[config.mk]
export PLATFORM = ihp-sg13g2
export DESIGN_NAME = edge_bit_packer_flat
export DESIGN_NICKNAME = d
export VERILOG_FILES = /design/src/rtl/edge_bit_packer_if.sv /design/src/rtl/edge_bit_packer.sv /design/src/flat_wrapper.sv
export SDC_FILE = /design/constraint.sdc
export NUM_CORES = 1
export LEC_CHECK = 0
export ABC_AREA = 1
export BUFFER_PORTS_ARGS = -buffer_cell sg13g2_buf_2
export CORE_ASPECT_RATIO = 0.6
export CORE_MARGIN = 20
export CORE_UTILIZATION = 55
export DETAILED_ROUTE_END_ITERATION = 16
export GPL_TIMING_DRIVEN = 0
export MAX_ROUTING_LAYER = Metal4
export PLACE_DENSITY = 0.81
export SLEW_MARGIN = 0
export SYNTH_ARGS = -nofsm -noshare
export SYNTH_HDL_FRONTEND = slang
export SYNTH_SLANG_ARGS = --single-unit
[constraint.sdc]
create_clock -name clk -period 2.1 [get_ports clk]
set_input_delay 0.21 -clock clk [delete_from_list [all_inputs] [get_ports clk]]
set_output_delay 0.21 -clock clk [all_outputs]
set_load 0.03 [all_outputs]
[src/rtl/edge_bit_packer_if.sv]
// Pixel-in / packed-word-out bundle for edge_bit_packer.
// master = packer side, slave = the upstream source plus the downstream word sink.
interface edge_bit_packer_if #(
   parameter int WORD_W = 32
);
   logic [7:0]        edge_in;
   logic              edge_in_valid;
   logic [WORD_W-1:0] word_out;
   logic              word_out_valid;
   logic              word_out_ready;
   logic              word_sof;
   logic              word_eol;
   logic              frame_done;
   logic              overflow;

   modport master (
      input  edge_in, edge_in_valid, word_out_ready,
      output word_out, word_out_valid, word_sof, word_eol, frame_done, overflow
   );

   modport slave (
      output edge_in, edge_in_valid, word_out_ready,
      input  word_out, word_out_valid, word_sof, word_eol, frame_done, overflow
   );
endinterface

[src/rtl/edge_bit_packer.sv]
// Packs 1-bit edge flags LSB-first into WORD_W words with SOF/EOL tags behind a small FIFO.
// Optional per-frame edge counter output when EDGE_BIT_PACKER_COUNT_EN is defined.
module edge_bit_packer #(
   parameter int IMG_WIDTH  = 512,
   parameter int IMG_HEIGHT = 512,
   parameter int WORD_W     = 32,
   parameter int FIFO_DEPTH = 4
) (
   input  logic                clk,
   input  logic                rstN,
   edge_bit_packer_if.master   bus
`ifdef EDGE_BIT_PACKER_COUNT_EN
   ,
   output logic [$clog2(IMG_WIDTH*IMG_HEIGHT+1)-1:0] edge_count
`endif
);

   localparam int CW   = (IMG_WIDTH  > 1) ? $clog2(IMG_WIDTH)  : 1;
   localparam int RW   = (IMG_HEIGHT > 1) ? $clog2(IMG_HEIGHT) : 1;
   localparam int BW   = $clog2(WORD_W);
   localparam int AW   = $clog2(FIFO_DEPTH);
   localparam logic [CW-1:0] COL_LAST = CW'(IMG_WIDTH - 1);
   localparam logic [RW-1:0] ROW_LAST = RW'(IMG_HEIGHT - 1);

   logic [CW-1:0]     col_q, col_d;
   logic [RW-1:0]     row_q, row_d;
   logic [WORD_W-1:0] acc_q, acc_d;

   logic [CW+BW-1:0]  col_ext;
   logic [BW-1:0]     bit_idx;
   logic              px_bit, col_end, row_end, word_done, push;
   logic [WORD_W-1:0] word_new;
   logic              sof_new, eol_new, last_new;

   always_comb begin
      col_ext   = {{BW{1'b0}}, col_q};
      bit_idx   = col_ext[BW-1:0];
      px_bit    = |bus.edge_in;
      col_end   = (col_q == COL_LAST);
      row_end   = (row_q == ROW_LAST);
      word_new  = acc_q | (WORD_W'(px_bit) << bit_idx);
      word_done = (bit_idx == '1) || col_end;
      // word base is column 0 exactly when the column has no bits above the word index
      sof_new   = (row_q == '0) && (col_ext[CW+BW-1:BW] == '0);
      eol_new   = col_end;
      last_new  = col_end && row_end;
      push      = bus.edge_in_valid && word_done;

      col_d = col_q;
      row_d = row_q;
      acc_d = acc_q;
      if (bus.edge_in_valid) begin
         acc_d = word_done ? '0 : word_new;
         if (col_end) begin
            col_d = '0;
            row_d = row_end ? '0 : row_q + 1'b1;
         end else begin
            col_d = col_q + 1'b1;
         end
      end
   end

   always_ff @(posedge clk or posedge rstN) begin
      if (rstN) begin
         col_q <= '0;
         row_q <= '0;
         acc_q <= '0;
      end else begin
         col_q <= col_d;
         row_q <= row_d;
         acc_q <= acc_d;
      end
   end

   logic [WORD_W-1:0] mem_word [FIFO_DEPTH];
   logic              mem_sof  [FIFO_DEPTH];
   logic              mem_eol  [FIFO_DEPTH];
   logic              mem_last [FIFO_DEPTH];

   logic [AW:0] wr_q, wr_d, rd_q, rd_d;
   logic        empty, full, pop, push_ok;
   logic        overflow_q, overflow_d, frame_done_q, frame_done_d;

   always_comb begin
      empty   = (wr_q == rd_q);
      full    = (wr_q[AW] != rd_q[AW]) && (wr_q[AW-1:0] == rd_q[AW-1:0]);
      pop     = !empty && bus.word_out_ready;
      // a pop in the same edge frees the slot, so a push into a full FIFO still lands
      push_ok = push && (!full || pop);

      wr_d         = push_ok ? wr_q + 1'b1 : wr_q;
      rd_d         = pop     ? rd_q + 1'b1 : rd_q;
      overflow_d   = overflow_q | (push && !push_ok);
      frame_done_d = pop && mem_last[rd_q[AW-1:0]];

      bus.word_out_valid = !empty;
      bus.word_out       = empty ? '0   : mem_word[rd_q[AW-1:0]];
      bus.word_sof       = empty ? 1'b0 : mem_sof[rd_q[AW-1:0]];
      bus.word_eol       = empty ? 1'b0 : mem_eol[rd_q[AW-1:0]];
      bus.frame_done     = frame_done_q;
      bus.overflow       = overflow_q;
   end

   always_ff @(posedge clk) begin
      if (push_ok) begin
         mem_word[wr_q[AW-1:0]] <= word_new;
         mem_sof [wr_q[AW-1:0]] <= sof_new;
         mem_eol [wr_q[AW-1:0]] <= eol_new;
         mem_last[wr_q[AW-1:0]] <= last_new;
      end
   end

   always_ff @(posedge clk or posedge rstN) begin
      if (rstN) begin
         wr_q         <= '0;
         rd_q         <= '0;
         overflow_q   <= 1'b0;
         frame_done_q <= 1'b0;
      end else begin
         wr_q         <= wr_d;
         rd_q         <= rd_d;
         overflow_q   <= overflow_d;
         frame_done_q <= frame_done_d;
      end
   end

`ifdef EDGE_BIT_PACKER_COUNT_EN
   localparam int CNTW = $clog2(IMG_WIDTH*IMG_HEIGHT+1);

   logic [CNTW-1:0] cnt_q, cnt_d, edge_count_q, edge_count_d;

   always_comb begin
      cnt_d        = cnt_q;
      edge_count_d = edge_count_q;
      if (bus.edge_in_valid) begin
         if (last_new) begin
            edge_count_d = cnt_q + CNTW'(px_bit);
            cnt_d        = '0;
         end else begin
            cnt_d = cnt_q + CNTW'(px_bit);
         end
      end
   end

   always_ff @(posedge clk or posedge rstN) begin
      if (rstN) begin
         cnt_q        <= '0;
         edge_count_q <= '0;
      end else begin
         cnt_q        <= cnt_d;
         edge_count_q <= edge_count_d;
      end
   end

   assign edge_count = edge_count_q;
`endif

endmodule

[src/flat_wrapper.sv]
// flat-port wrapper written by rule: the top's interface ports become plain ports
module edge_bit_packer_flat 
#(
   parameter int IMG_WIDTH  = 512,
   parameter int IMG_HEIGHT = 512,
   parameter int WORD_W     = 32,
   parameter int FIFO_DEPTH = 4
)
  (clk, rstN, bus_edge_in, bus_edge_in_valid, bus_word_out_ready, bus_word_out, bus_word_out_valid, bus_word_sof, bus_word_eol, bus_frame_done, bus_overflow);
  edge_bit_packer_if #(.WORD_W(WORD_W)) bus_i ();
  input  logic clk;
  input  logic rstN;
  input wire logic [$bits(bus_i.edge_in)-1:0] bus_edge_in;
  input wire logic [$bits(bus_i.edge_in_valid)-1:0] bus_edge_in_valid;
  input wire logic [$bits(bus_i.word_out_ready)-1:0] bus_word_out_ready;
  output wire logic [$bits(bus_i.word_out)-1:0] bus_word_out;
  output wire logic [$bits(bus_i.word_out_valid)-1:0] bus_word_out_valid;
  output wire logic [$bits(bus_i.word_sof)-1:0] bus_word_sof;
  output wire logic [$bits(bus_i.word_eol)-1:0] bus_word_eol;
  output wire logic [$bits(bus_i.frame_done)-1:0] bus_frame_done;
  output wire logic [$bits(bus_i.overflow)-1:0] bus_overflow;
  assign bus_i.edge_in = bus_edge_in;
  assign bus_i.edge_in_valid = bus_edge_in_valid;
  assign bus_i.word_out_ready = bus_word_out_ready;
  assign bus_word_out = bus_i.word_out;
  assign bus_word_out_valid = bus_i.word_out_valid;
  assign bus_word_sof = bus_i.word_sof;
  assign bus_word_eol = bus_i.word_eol;
  assign bus_frame_done = bus_i.frame_done;
  assign bus_overflow = bus_i.overflow;
  edge_bit_packer #(.IMG_WIDTH(IMG_WIDTH), .IMG_HEIGHT(IMG_HEIGHT), .WORD_W(WORD_W), .FIFO_DEPTH(FIFO_DEPTH)) u_core (.clk(clk), .rstN(rstN), .bus(bus_i));
endmodule
Yosys cells after proc, flatten, opt, wreduce, memory -nomap -nowiden

Memories as Yosys holds them, arrays and structs flattened.
Cells that the tools add are included.
W data, S select, Z words.

Memories kept: 4
Logic and storage cells: 49
Output and inout port bits: 37
Bits of input ports: 12
Bits in registers: 58
Bits in writable memories: 140

Memories:

| memory          | words | bits a word | read ports | clocked after Yosys merged registers in | write ports | line                  | RTL |
|---|---|---|---|---|---|---|---|
| u_core.mem_word | 4     | 32          | 1          | 0                                       | 1           | edge_bit_packer.sv:75 | `logic [WORD_W-1:0] mem_word [FIFO_DEPTH];` |
| u_core.mem_eol  | 4     | 1           | 1          | 0                                       | 1           | edge_bit_packer.sv:77 | `logic mem_eol [FIFO_DEPTH];` |
| u_core.mem_last | 4     | 1           | 1          | 0                                       | 1           | edge_bit_packer.sv:78 | `logic mem_last [FIFO_DEPTH];` |
| u_core.mem_sof  | 4     | 1           | 1          | 0                                       | 1           | edge_bit_packer.sv:76 | `logic mem_sof [FIFO_DEPTH];` |

Bitwise gates (word level): 2
Muxes and demuxes: 8
Reductions and logical operators: 17
Add/sub/neg operators: 4
Shift-type cells: 1
Equal/unequal tests: 6

Operator list:

| operator              | number |
|---|---|
| $mux W32              | 2 |
| $or A32 B32 Y32       | 1 |
| $shl A1 B5 Y32        | 1 |
| $add A9 B1 Y9 const B | 2 |
| $eq A9 B9 Y1 const B  | 2 |
| $mux W9               | 2 |
| $logic_not A9 Y1      | 1 |
| $logic_and A1 B1 Y1   | 8 |
| $reduce_or A8 Y1      | 1 |
| $add A3 B1 Y3 const B | 2 |
| $eq A5 B5 Y1 const B  | 1 |
| $logic_not A4 Y1      | 1 |
| $mux W1               | 4 |
| $eq A3 B3 Y1          | 1 |
| $logic_not A1 Y1      | 3 |
| $eq A2 B2 Y1          | 1 |
| $logic_or A1 B1 Y1    | 2 |
| $reduce_and A2 Y1     | 1 |
| $ne A1 B1 Y1          | 1 |
| $or A1 B1 Y1          | 1 |

Logic depth before layout (Yosys ltp)

Gate-level depths: netlist of the first run.

Depth in word-level cells: 8
Gate-level depth with buffers: 11

Worst setup path after synthesis of the first run

OpenSTA, ideal clock, no wires.

Path kind: register to output
Start point: register u_core.wr_q[0]
End point: output bus_word_out[10]
Data required time: 1890 ps
Arrival time: 1200 ps
Setup slack: 690 ps
Cell stages (with the launch flop): 8
Buffers on the path: 2
Cell sequence: dfrbpq_1 -> buf_1 -> xor2_1 -> nor2_1 -> nand2b_1 -> inv_1 -> buf_1 -> nor2_1

Longest elaborated chain between the ends: 2

Ends and longest elaborated chain:

| element                  | line                   | RTL |
|---|---|---|
| start: declaration       | edge_bit_packer.sv:80  | `logic [AW:0] wr_q, wr_d, rd_q, rd_d;` |
| start signal: assignment | edge_bit_packer.sv:120 | `wr_q <= wr_d;` |
| $eq A3 B3 Y1             | edge_bit_packer.sv:85  | `empty = (wr_q == rd_q);` |
| $mux W32                 | edge_bit_packer.sv:97  | `bus.word_out = empty ? '0 : mem_word[rd_q[AW-1:0]];` |
| end: declaration         | flat_wrapper.sv:16     | `output wire logic [$bits(bus_i.word_out)-1:0] bus_word_out;` |

Every way passes these cells.

Worst setup path after layout of the first run

Start point: register u_core.rd_q[0]
End point: output bus_word_out[3]

Longest elaborated chain between the ends: 2
Elaborated cells on any way between the ends: 3

Ends and longest elaborated chain:

| element                                        | line                   | RTL |
|---|---|---|
| start: declaration                             | edge_bit_packer.sv:80  |  |
| start signal: assignment                       | edge_bit_packer.sv:121 | `rd_q <= rd_d;` |
| $mem_v2 Z4 W32 or $eq A3 B3 Y1 (tied branches) | n/a                    |  |
| $mux W32 (*)                                   | edge_bit_packer.sv:97  |  |

Mark *: on every way between the ends. The rest lies on a longest branch, timed or not.

==> summary.md, run 1 <==
| Metric | Value |
|---|---|
| Non-Filler Instances | `1494` |
| Clock transition at path regs | `30 ps` |
| Kind of critical path | `reg2out` |
| Netlist Area Pre-Place | `17800 µm²` |
| CTS Buf Count | `~50` |
| CP Capture Type | `output port` |
| Final critical-path required period | `2030 ps` |
| Clock Latency Late Sink | `around 380 ps` |
| Crit path buf inv count | `7` |
| Avg Inst Size Synth | `between 15 and 20 µm²` |
| Most common cell on crit path | `buf_2` |
| Placed Cells incl. Taps | `approximately 1400` |
| Core Area | `about 32000 µm²` |
| Maxcap violations | `0` |
| Via count | `8874` |
| Tot GR Track Use | `about 16%` |
| Critical path peak fanout | `8` |
| H-Tree Level Count | `5` |
| IO Count | `49` |
| Clock root cell | `buf_8` |
| Antenna violations before repair | `0` |
| Worst hold path class | `in2reg` |
| NetSw | `0.00455 W` |
| CP delay by family, top | `buffers and inverters` |
| Final non-filler cell area | `21500 µm²` |
| Internal cell power | `0.0103 W` |
| Area after DPL | `a little under 20000 µm²` |
| P_leak | `773 nW` |
| Clock power frac | `a little under a quarter` |
| First-pass GRT wire length | `63500 µm` |
| Clk_skew | `11.8 ps` |
| Pin slew with the least headroom to its limit | `approximately 450 ps` |
| Slew HR | `82.0%` |
| Metal4 wire len | `about 2600 µm` |
| Post-DP HPWL | `32200 µm` |
| Max Clk Rate | `0.492 GHz` |
| CTS sink count | `198` |
| CTS Hold Bufs | `0` |
| Area grow syn2layout | `21.0%` |
| FF+latch count, synth | `198` |
| Final period utilization | `between 90% and 100%` |
| Max-fanout violation count | `1` |
| GR Overflow Total | `0` |
| Fillers | `~1500` |
| Result of the run | `finished with violations` |
| Startpoint types | `flip-flop` |
| Vias per cell | `5.94` |
| Drt wl/cell | `28.7 µm` |
| Critical path depth in cells | `10` |
| Hold slack | `72.0 ps` |
| # rows | `36` |
| Sw Ratio | `a little under a third` |
| DRC | `0` |
| Die W | `272 µm` |
| Peak VDD IR | `slightly below 20 mV` |
| DRT Pass-1 Iters | `4` |
| Die ar. | `48800 µm²` |
| Max-slew violation count | `0` |
| # setup viols final | `0` |
| DR iter-0 viols | `between 600 and 700` |
| Failing checks | `fanout limit` |
| Post-route ant nets | `0` |
| WL final | `42800 µm` |
| Crit path DAT | `1820 ps` |
| Cells after synthesis | `1170` |
| N_diodes | `0` |
| GPL Wtd Cong | `between 0.5 and 0.6` |
| Crit path cell chain | `buf_1 -> buf_2 -> buf_4 -> nand2_1 -> inv_4 -> buf_2 -> buf_4 -> a221oi_1 -> nor2_2 -> buf_2` |
| Fin Setup TNS | `0 ps` |
| Sequential fraction of design power | `~47%` |
| Vias in the first global route | `8803` |
| Final nets | `1502` |
| CTS tree | `built` |
| CP peak stage delay | `170 ps` |
| PwrDens | `689 nW/µm²` |
| Die height | `179 µm` |
| R2r worst-path depth | `13` |
| Final Hold Violating Endpoints | `0` |
| Worst Hold Depth | `3` |
| Starting density of the core | `56.4%` |
| Share of cells above drive strength 1 | `12.4%` |
| Overall Power | `0.0148 W` |
| Max clock buf depth | `3` |
| Unique cell type count in the Yosys netlist | `28` |
| Pin count of the biggest net entering global routing | `17` |
| Sequential share of the synthesized area | `54.5%` |
| # Taps | `0` |
| Combinational cell fraction of total power | `29.9%` |
| Critical Path RT | `1890 ps` |
| Slowest cell on crit path | `dfrbpq_1` |
| Wl on Metal2 | `19200 µm` |
| Port buffer count | `47` |
| Routed wl Metal3 | `21000 µm` |
| Synth warn | `1` |
-- power groups by stage --
stage	Combinational, W	Clock, W	Sequential (W)
global route	0.00480	0.00362	0.00697
finish	0.00443	0.00348	0.00692
CTS	0.00428	0.00347	0.00691
global placement	0.00382	0	0.00690
floorplan	0.00263	0	0.00685
detailed placement	0.00414	0	0.00694
-- flip-flops by register name (all words and copies together), names as in the netlist, 4 cells and up --
signal	count
u_core.col_q	9
u_core.mem_word	128
u_core.mem_sof	4
u_core.mem_eol	4
u_core.row_q	9
u_core.acc_q	32
u_core.mem_last	4
-- final timing paths --
check                                  startpoint  slack [ps]                     end
setup / recovery                   u_core.rd_q[0]          70         bus_word_out[3]
hold / removal                 bus_word_out_ready          70          u_core.rd_q[1]
setup reg to reg                  u_core.col_q[3]         100  u_core.mem_word[3][30]
hold reg to reg            u_core.mem_word[0][31]         290  u_core.mem_word[0][31]
max in group asynchronous                    rstN        1010         u_core.col_q[5]
min in group asynchronous                    rstN         390        u_core.acc_q[18]
-- cell families after synthesis --
logic type	count (synthesis)	share of synthesized area, %
compound gates	173	9.95
xor+xnor	19	1.55
other cells	1	0.0408
flops	198	54.5
buf+inv	162	7.58
simple gates	617	26.4
-- metrics by stage --
| step | setup WS (ps) | utilization [%] |
|---|---|---|
| after floorplan | 665 | - |
| after global placement | 179 | 61.0 |
| after detailed placement | -113 | 62.6 |
| after CTS | 7.89 | 67.8 |
| after global routing | -27.0 | 68.3 |
| final | 69.2 | 68.3 |
-- cells in the mapped netlist --
library cell    n  area (µm²)
tiehi           1        7.26
nor3_1         13         118
xnor2_1        13         189
nor2_2          2        21.8
nor2_1         58         421
inv_2           2        14.5
o21ai_1        67         608
nand2b_1        4        36.3
buf_8          13         307
buf_1          40         290
buf_2          10        90.7
nor2b_1         7        63.5
a21o_1          4        50.8
a21oi_1        67         608
nand2_1       479        3480
a22oi_1         1        10.8
dfrbpq_1      198        9700
nor3_2          6        98.0
nor4_1          2        21.8
xor2_1          6        87.1
a221oi_1       34         494
nor4_2          1        21.8
inv_1          84         457
and2_1          9        81.6
buf_4          13         189
nand3_1        31         281
nand2_2         4        43.5
or2_1           1        9.07
-- tightest hold or removal path: stages --
cell and delay, ps:
buf_2 70, nand3_1 70, xnor2_1 60
-- timing repair --
item	CTS	global route
gates resized for setup	30	24
endpoints found under the setup margin	105	105
setup buffers	1	10
pin swaps	1	1
-- metal layers --
| layer | GRT usage, % | share of wire, % | up-vias |
|---|---|---|---|
| Metal2 | 25.5 | 45 | 4104 |
| Metal3 | 20.8 | 49 | 390 |
| Metal5 | - | 0 | - |
| Metal1 | - | - | 4380 |
| Metal4 | 0.327 | 6.0 | 0 |
-- placed cells by master (no fill, tap or decap), types with 13 or more instances in the layout --
cell and count:
buf_8 49, inv_1 86, nor3_1 13, o21ai_1 67, tiehi 140, buf_4 20, buf_1 93, nand3_1 31
a21oi_1 67, a221oi_1 34, nand2_1 479, xnor2_1 13, dfrbpq_1 198, nor2_1 54, buf_2 77, buf_16 16
-- final cells by class --
type                       instances  area [µm²]  share of cell area [%]
multi-input combinational        809        6760                    31.4
clock inverter                     6        32.7                   0.152
timing repair buffer             130        1130                    5.25
buffer                            76         911                    4.23
inverter                          86         486                    2.26
tie                              140        1020                    4.72
sequential                       198        9700                    45.0
clock buffer                      49        1500                    6.98
Power figures use the tool's default switching activity.
==> run 2, diff against run 1 <==
--- a/config.mk
+++ b/config.mk
@@ -13,4 +13,5 @@
 export DETAILED_ROUTE_END_ITERATION = 16
 export GPL_TIMING_DRIVEN = 0
+export HOLD_SLACK_MARGIN = 0.05
 export MAX_ROUTING_LAYER = Metal4
 export PLACE_DENSITY = 0.81
==> constraint.sdc (replaced) <==
create_clock -name clk -period 2.2 [get_ports clk]
set_input_delay 0.22 -clock clk [delete_from_list [all_inputs] [get_ports clk]]
set_output_delay 0.22 -clock clk [all_outputs]
set_load 0.02 [all_outputs]
==> summary.md, run 2 (same netlist as run 1, synthesis figures left out) <==
| Metric | Value |
|---|---|
| Result of the run | `finished with violations` |
| Failing checks | `fanout limit` |
| Vias per cell | `5.96 (+0.38%)` |
| Clk_skew | `12.0 ps (+0.216 ps)` |
| Clock transition at path regs | `30 ps (about the same)` |
| Maxcap violations | `0 (unchanged)` |
| Fin Setup TNS | `0 ps (unchanged)` |
| Final period utilization | `94.6%` |
| # Taps | `0 (unchanged)` |
| CP peak stage delay | `180 ps (about the same)` |
| Crit path DAT | `1860 ps (+40 ps)` |
| Most common cell after layout, fill and taps aside | `nand2_1` |
| Vias in the first global route | `8801 (-0.023%)` |
| RSZ-0062 raised after global routing | `false` |
| Pin count of the biggest net entering global routing | `17 (unchanged)` |
| Tot GR Track Use | `16.0% (about the same)` |
| CP Capture Type | `output port` |
| Pin slew with the least headroom to its limit | `458 ps (+5.29 ps)` |
| WL final | `42600 µm (-0.57%)` |
| Max clock buf depth | `3 (unchanged)` |
| H-Tree Level Count | `5 (unchanged)` |
| Hold slack | `80.1 ps (+8.15 ps)` |
| Slowest cell on crit path | `dfrbpq_1` |
| CTS sink count | `198 (unchanged)` |
| Peak VDD IR | `11.0 mV (-43%)` |
| Via count | `8848 (-0.29%)` |
| Core Area | `31500 µm² (unchanged)` |
| Max FFs per register | `128 (unchanged)` |
| Antenna violations before repair | `0 (unchanged)` |
| Commonest cells after routing, fill and taps aside | `nand2_1 (479), dfrbpq_1 (198), tiehi (140)` |
| # setup viols final | `0 (unchanged)` |
| Max-slew violation count | `0 (unchanged)` |
| CTS Hold Bufs | `0 (unchanged)` |
| Drt wl/cell | `28.7 µm (about the same)` |
| PwrDens | `648 nW/µm² (-5.9%)` |
| GPL Wtd Cong | `0.581 (unchanged)` |
| Worst hold path class | `in2reg` |
| Die ar. | `48800 µm² (unchanged)` |
| DR iter-0 viols | `683 (+2.6%)` |
| Critical path peak fanout | `8 (unchanged)` |
| Die height | `179 µm (unchanged)` |
| CTS Buf Count | `49 (unchanged)` |
| Die W | `272 µm (unchanged)` |
| Max-fanout violation count | `1 (unchanged)` |
| Most common cell on crit path | `buf_2` |
| Post-route ant nets | `0 (unchanged)` |
| Starting density of the core | `56.4% (unchanged)` |
| Critical Path RT | `1980 ps (+90 ps)` |
| Slew HR | `81.7% (-0.21 points)` |
| DRC | `0 (unchanged)` |
| Layout Utilization | `67.9% (-0.41 points)` |
| Post-Place Setup Slack | `-22.6 ps (+90.4 ps)` |
| Startpoint types | `flip-flop` |
| Kind of critical path | `reg2out` |
| Share of cells above drive strength 1 | `11.9% (-0.59 points)` |
| CTS tree | `built` |
| Max Clk Rate | `0.481 GHz` |
| Area grow syn2layout | `20.3%` |
| First-pass GRT wire length | `63400 µm (-0.12%)` |
| # rows | `36 (unchanged)` |
| Final nets | `1492 (-0.67%)` |
| Clock Latency Late Sink | `380 ps (about the same)` |
| Clock root cell | `buf_8` |
| GR Overflow Total | `0 (unchanged)` |
| Fillers | `1484 (+0.75%)` |
| Final Hold Violating Endpoints | `0 (unchanged)` |
| N_diodes | `0 (unchanged)` |
| Final critical-path required period | `2080 ps` |
| Crit path cell chain | `buf_1 -> buf_2 -> buf_4 -> nand2_1 -> inv_2 -> buf_2 -> buf_4 -> a221oi_1 -> nor2_1 -> buf_2` |
| Post-DP HPWL | `32200 µm (unchanged)` |
| DRT Pass-1 Iters | `5 (+1)` |
| P_leak | `777 nW (+0.58%)` |
| Port buffer count | `47 (unchanged)` |
| IO Count | `49 (unchanged)` |
| Final worst slack | `119 ps (+50.0 ps)` |
## run 2: timing repair
action | 4_1_cts | 5_1_grt
endpoints found under the hold margin | 0 | 0
resized for setup | 16 | 23
setup endpoints to repair | 53 | 96
pin swaps | 1 | 0
setup buffers | 1 | 0
## run 2: final timing paths
| check | startpoint | endpoint | slack (ps) | cells after the start |
|---|---|---|---|---|
| max | u_core.rd_q[0] | bus_word_out[3] | 120 | 10 |
| min | bus_word_out_ready | u_core.rd_q[1] | 80 | 3 |
| max reg2reg | u_core.col_q[4] | u_core.mem_word[2][9] | 180 | 13 |
| min reg2reg | u_core.mem_word[1][7] | u_core.mem_word[1][7] | 290 | 2 |
| max in group asynchronous | rstN | u_core.col_q[5] | 1110 | 6 |
| min in group asynchronous | rstN | u_core.acc_q[31] | 400 | 4 |
## run 2: worst max-delay path, delay by kind of cell, from the launching register on
kind	cells	cell delay [ps]
flip-flops	1	180
buffers and inverters	7	980
AO/OA/AOI/OAI	1	110
AND/OR/NAND/NOR	2	220
## run 2: where the power goes
group          switching, W  total, W  internal [W]
sequential         0.000359   0.00661       0.00625
clock               0.00115   0.00332       0.00217
combinational       0.00260   0.00395       0.00135
total               0.00411    0.0139       0.00976
## run 2: layout make-up
cell class | instances | area (µm²) | share of cell area, %
Multi-Input combinational cell | 809 | 6750 | 31.5
Clock buffer | 49 | 1500 | 7.03
Tie cell | 140 | 1020 | 4.75
Sequential cell | 198 | 9700 | 45.3
Timing Repair Buffer | 120 | 1030 | 4.83
Buffer | 76 | 894 | 4.18
Inverter | 86 | 481 | 2.25
Clock inverter | 6 | 32.7 | 0.153
## run 2: through the flow
step	power, W	cell area [µm²]	std cells
final	0.0139	21400	1484
after global routing	0.0144	21400	1484
after CTS	0.0137	21300	1483
after detailed placement	0.0104	19700	1427
after global placement	0.0100	19200	1356
after floorplan	0.00884	18800	1309
## run 2: routing by layer
layer	up-vias	global-route usage, %	wire (µm)
Metal5	-	-	0
Metal4	0	0.364	2360
Metal3	396	20.8	21100
Metal2	4093	25.4	19200
Metal1	4359	-	-
==> run 3, diff against run 2 <==
RECOVER_POWER = 25   (was default)
==> summary.md, run 3 (same netlist as run 1, synthesis figures left out) <==
| Metric | Value |
|---|---|
| N_diodes | `0 (unchanged)` |
| Critical path peak fanout | `8 (unchanged)` |
| Final Hold Violating Endpoints | `0 (unchanged)` |
| Result of the run | `finished with violations` |
| Hold slack | `79.9 ps (-0.243 ps)` |
| Crit path DAT | `1850 ps (about the same)` |
| Max-slew violation count | `0 (unchanged)` |
| CP Capture Type | `output port` |
| GPL Wtd Cong | `0.581 (unchanged)` |
| Most common cell after layout, fill and taps aside | `nand2_1` |
| DRC | `0 (unchanged)` |
| Clock Latency Late Sink | `380 ps (about the same)` |
| Max clock buf depth | `3 (unchanged)` |
| RSZ-0062 raised after global routing | `false` |
| Clock transition at path regs | `30 ps (about the same)` |
| Worst r2r src | `u_core.col_q[3]` |
| Commonest cells after routing, fill and taps aside | `nand2_1 (479), dfrbpq_1 (198), tiehi (140)` |
| Final nets | `1492 (unchanged)` |
| CTS Buf Count | `49 (unchanged)` |
| Die W | `272 µm (unchanged)` |
| Via count | `8827 (-0.24%)` |
| Maxcap violations | `0 (unchanged)` |
| Startpoint types | `flip-flop` |
| WL final | `42600 µm (about the same)` |
| Placed Cells incl. Taps | `1427 (unchanged)` |
| Die ar. | `48800 µm² (unchanged)` |
| Final critical-path required period | `2070 ps (-14.3 ps)` |
| Tot GR Track Use | `16.0% (unchanged)` |
| Slowest cell on crit path | `dfrbpq_1` |
| Storage cell area | `9700 µm² (unchanged)` |
| Final non-filler cell area | `21400 µm² (about the same)` |
| Pin slew with the least headroom to its limit | `455 ps (-2.77 ps)` |
| Port buffer count | `47 (unchanged)` |
| Vias per cell | `5.95 (-0.24%)` |
| Area after DPL | `19700 µm² (unchanged)` |
| # rows | `36 (unchanged)` |
| CTS Hold Bufs | `0 (unchanged)` |
| H-Tree Level Count | `5 (unchanged)` |
| Worst hold path class | `in2reg` |
| CP peak stage delay | `170 ps (about the same)` |
| CP Launch Point | `u_core.rd_q[1]` |
| CTS tree | `built` |
| # setup viols final | `0 (unchanged)` |
| Slew HR | `81.9% (+0.11 points)` |
| DRT Pass-1 Iters | `5 (unchanged)` |
| Area grow syn2layout | `20.3% (about the same)` |
| Drt wl/cell | `28.7 µm (about the same)` |
| Pin count of the biggest net entering global routing | `17 (unchanged)` |
| GR Overflow Total | `0 (unchanged)` |
| PwrDens | `648 nW/µm² (about the same)` |
| Fillers | `1487 (+0.20%)` |
| CTS sink count | `198 (unchanged)` |
| Failing checks | `fanout limit` |
| First-pass GRT wire length | `63400 µm (unchanged)` |
| Max-fanout violation count | `1 (unchanged)` |
| IO Count | `49 (unchanged)` |
| Final period utilization | `93.9% (-0.65 points)` |
| Peak VDD IR | `11.0 mV (unchanged)` |
| Clk_skew | `11.8 ps (-0.176 ps)` |
| Antenna violations before repair | `0 (unchanged)` |
| Clock root cell | `buf_8` |
| # Taps | `0 (unchanged)` |
| Max FFs per register | `128 (unchanged)` |
| P_leak | `777 nW (about the same)` |
| Core Area | `31500 µm² (unchanged)` |
| Non-Filler Instances | `1484 (unchanged)` |
| Crit path cell chain | `buf_1 -> inv_1 -> buf_2 -> nor2_1 -> buf_4 -> buf_1 -> buf_4 -> a221oi_1 -> nor2_2 -> buf_2` |
| DR iter-0 viols | `697 (+2.0%)` |
| Post-route ant nets | `0 (unchanged)` |
| Die height | `179 µm (unchanged)` |
| Max Clk Rate | `0.484 GHz (+0.69%)` |
| Footprint of the multi-input gates | `6750 µm² (unchanged)` |
| Starting density of the core | `56.4% (unchanged)` |
| Vias in the first global route | `8801 (unchanged)` |
| HP Start | `bus_word_out_ready` |
| Kind of critical path | `reg2out` |
| Share of cells above drive strength 1 | `11.7% (-0.20 points)` |
| Critical Path RT | `1980 ps (about the same)` |
| Post-DP HPWL | `32200 µm (unchanged)` |
[run 3: cell type report]
type / instances / share of cell area (%)
multi-input cells: 809 / 31.5
clock buffers: 49 / 7.03
plain buffers: 76 / 4.18
clock inverters: 6 / 0.153
inverters: 86 / 2.24
tie cells: 140 / 4.75
repair buffers: 120 / 4.81
flip-flops and latches: 198 / 45.3
[run 3: critical path: cells and delay by family (launching register included)]
family	cells	cell delay, ps
AO/OA/AOI/OAI	1	100
AND/OR/NAND/NOR	2	200
buffers and inverters	7	1000
flip-flops	1	170
[run 3: worst paths after layout]
check,endpoint,slack [ps],cells after the start
min,u_core.rd_q[1],80,3
max in group asynchronous,u_core.col_q[5],1100,6
max,bus_word_out[7],130,10
min reg2reg,u_core.mem_word[0][23],290,2
min in group asynchronous,u_core.acc_q[18],400,4
max reg2reg,u_core.mem_word[3][30],140,13
[run 3: what timing repair did]
| action | in CTS | in global routing |
|---|---|---|
| setup buffers | 1 | 0 |
| gates resized for setup | 16 | 23 |
| endpoints found under the setup margin | 53 | 96 |
| pin swaps | 1 | 0 |
[run 3: through the flow]
step | setup slack, ps | TNS, ps | total power [W] | util (%)
after detailed placement | -22.6 | -128 | 0.0104 | 62.6
after CTS | 10.2 | 0 | 0.0137 | 67.6
final | 133 | 0 | 0.0139 | 67.8
after global routing | 1.14 | 0 | 0.0144 | 67.8
after global placement | 269 | 0 | 0.0100 | 61.0
after floorplan | 755 | 0 | 0.00884 | -
[run 3: metal layers]
layer / vias up / wire length, µm / track usage [%] / part of all wire, %
Metal1: 4362 / - / - / -
Metal2: 4070 / 19000 / 25.4 / 45
Metal3: 395 / 21100 / 20.8 / 50
Metal4: 0 / 2440 / 0.364 / 5.7
Metal5: - / 0 / - / 0
[run 3: report_power, final]
group	internal [W]	total, W	switching [W]
Clock	0.00217	0.00332	0.00115
Combinational	0.00135	0.00393	0.00259
Sequential	0.00625	0.00661	0.000359
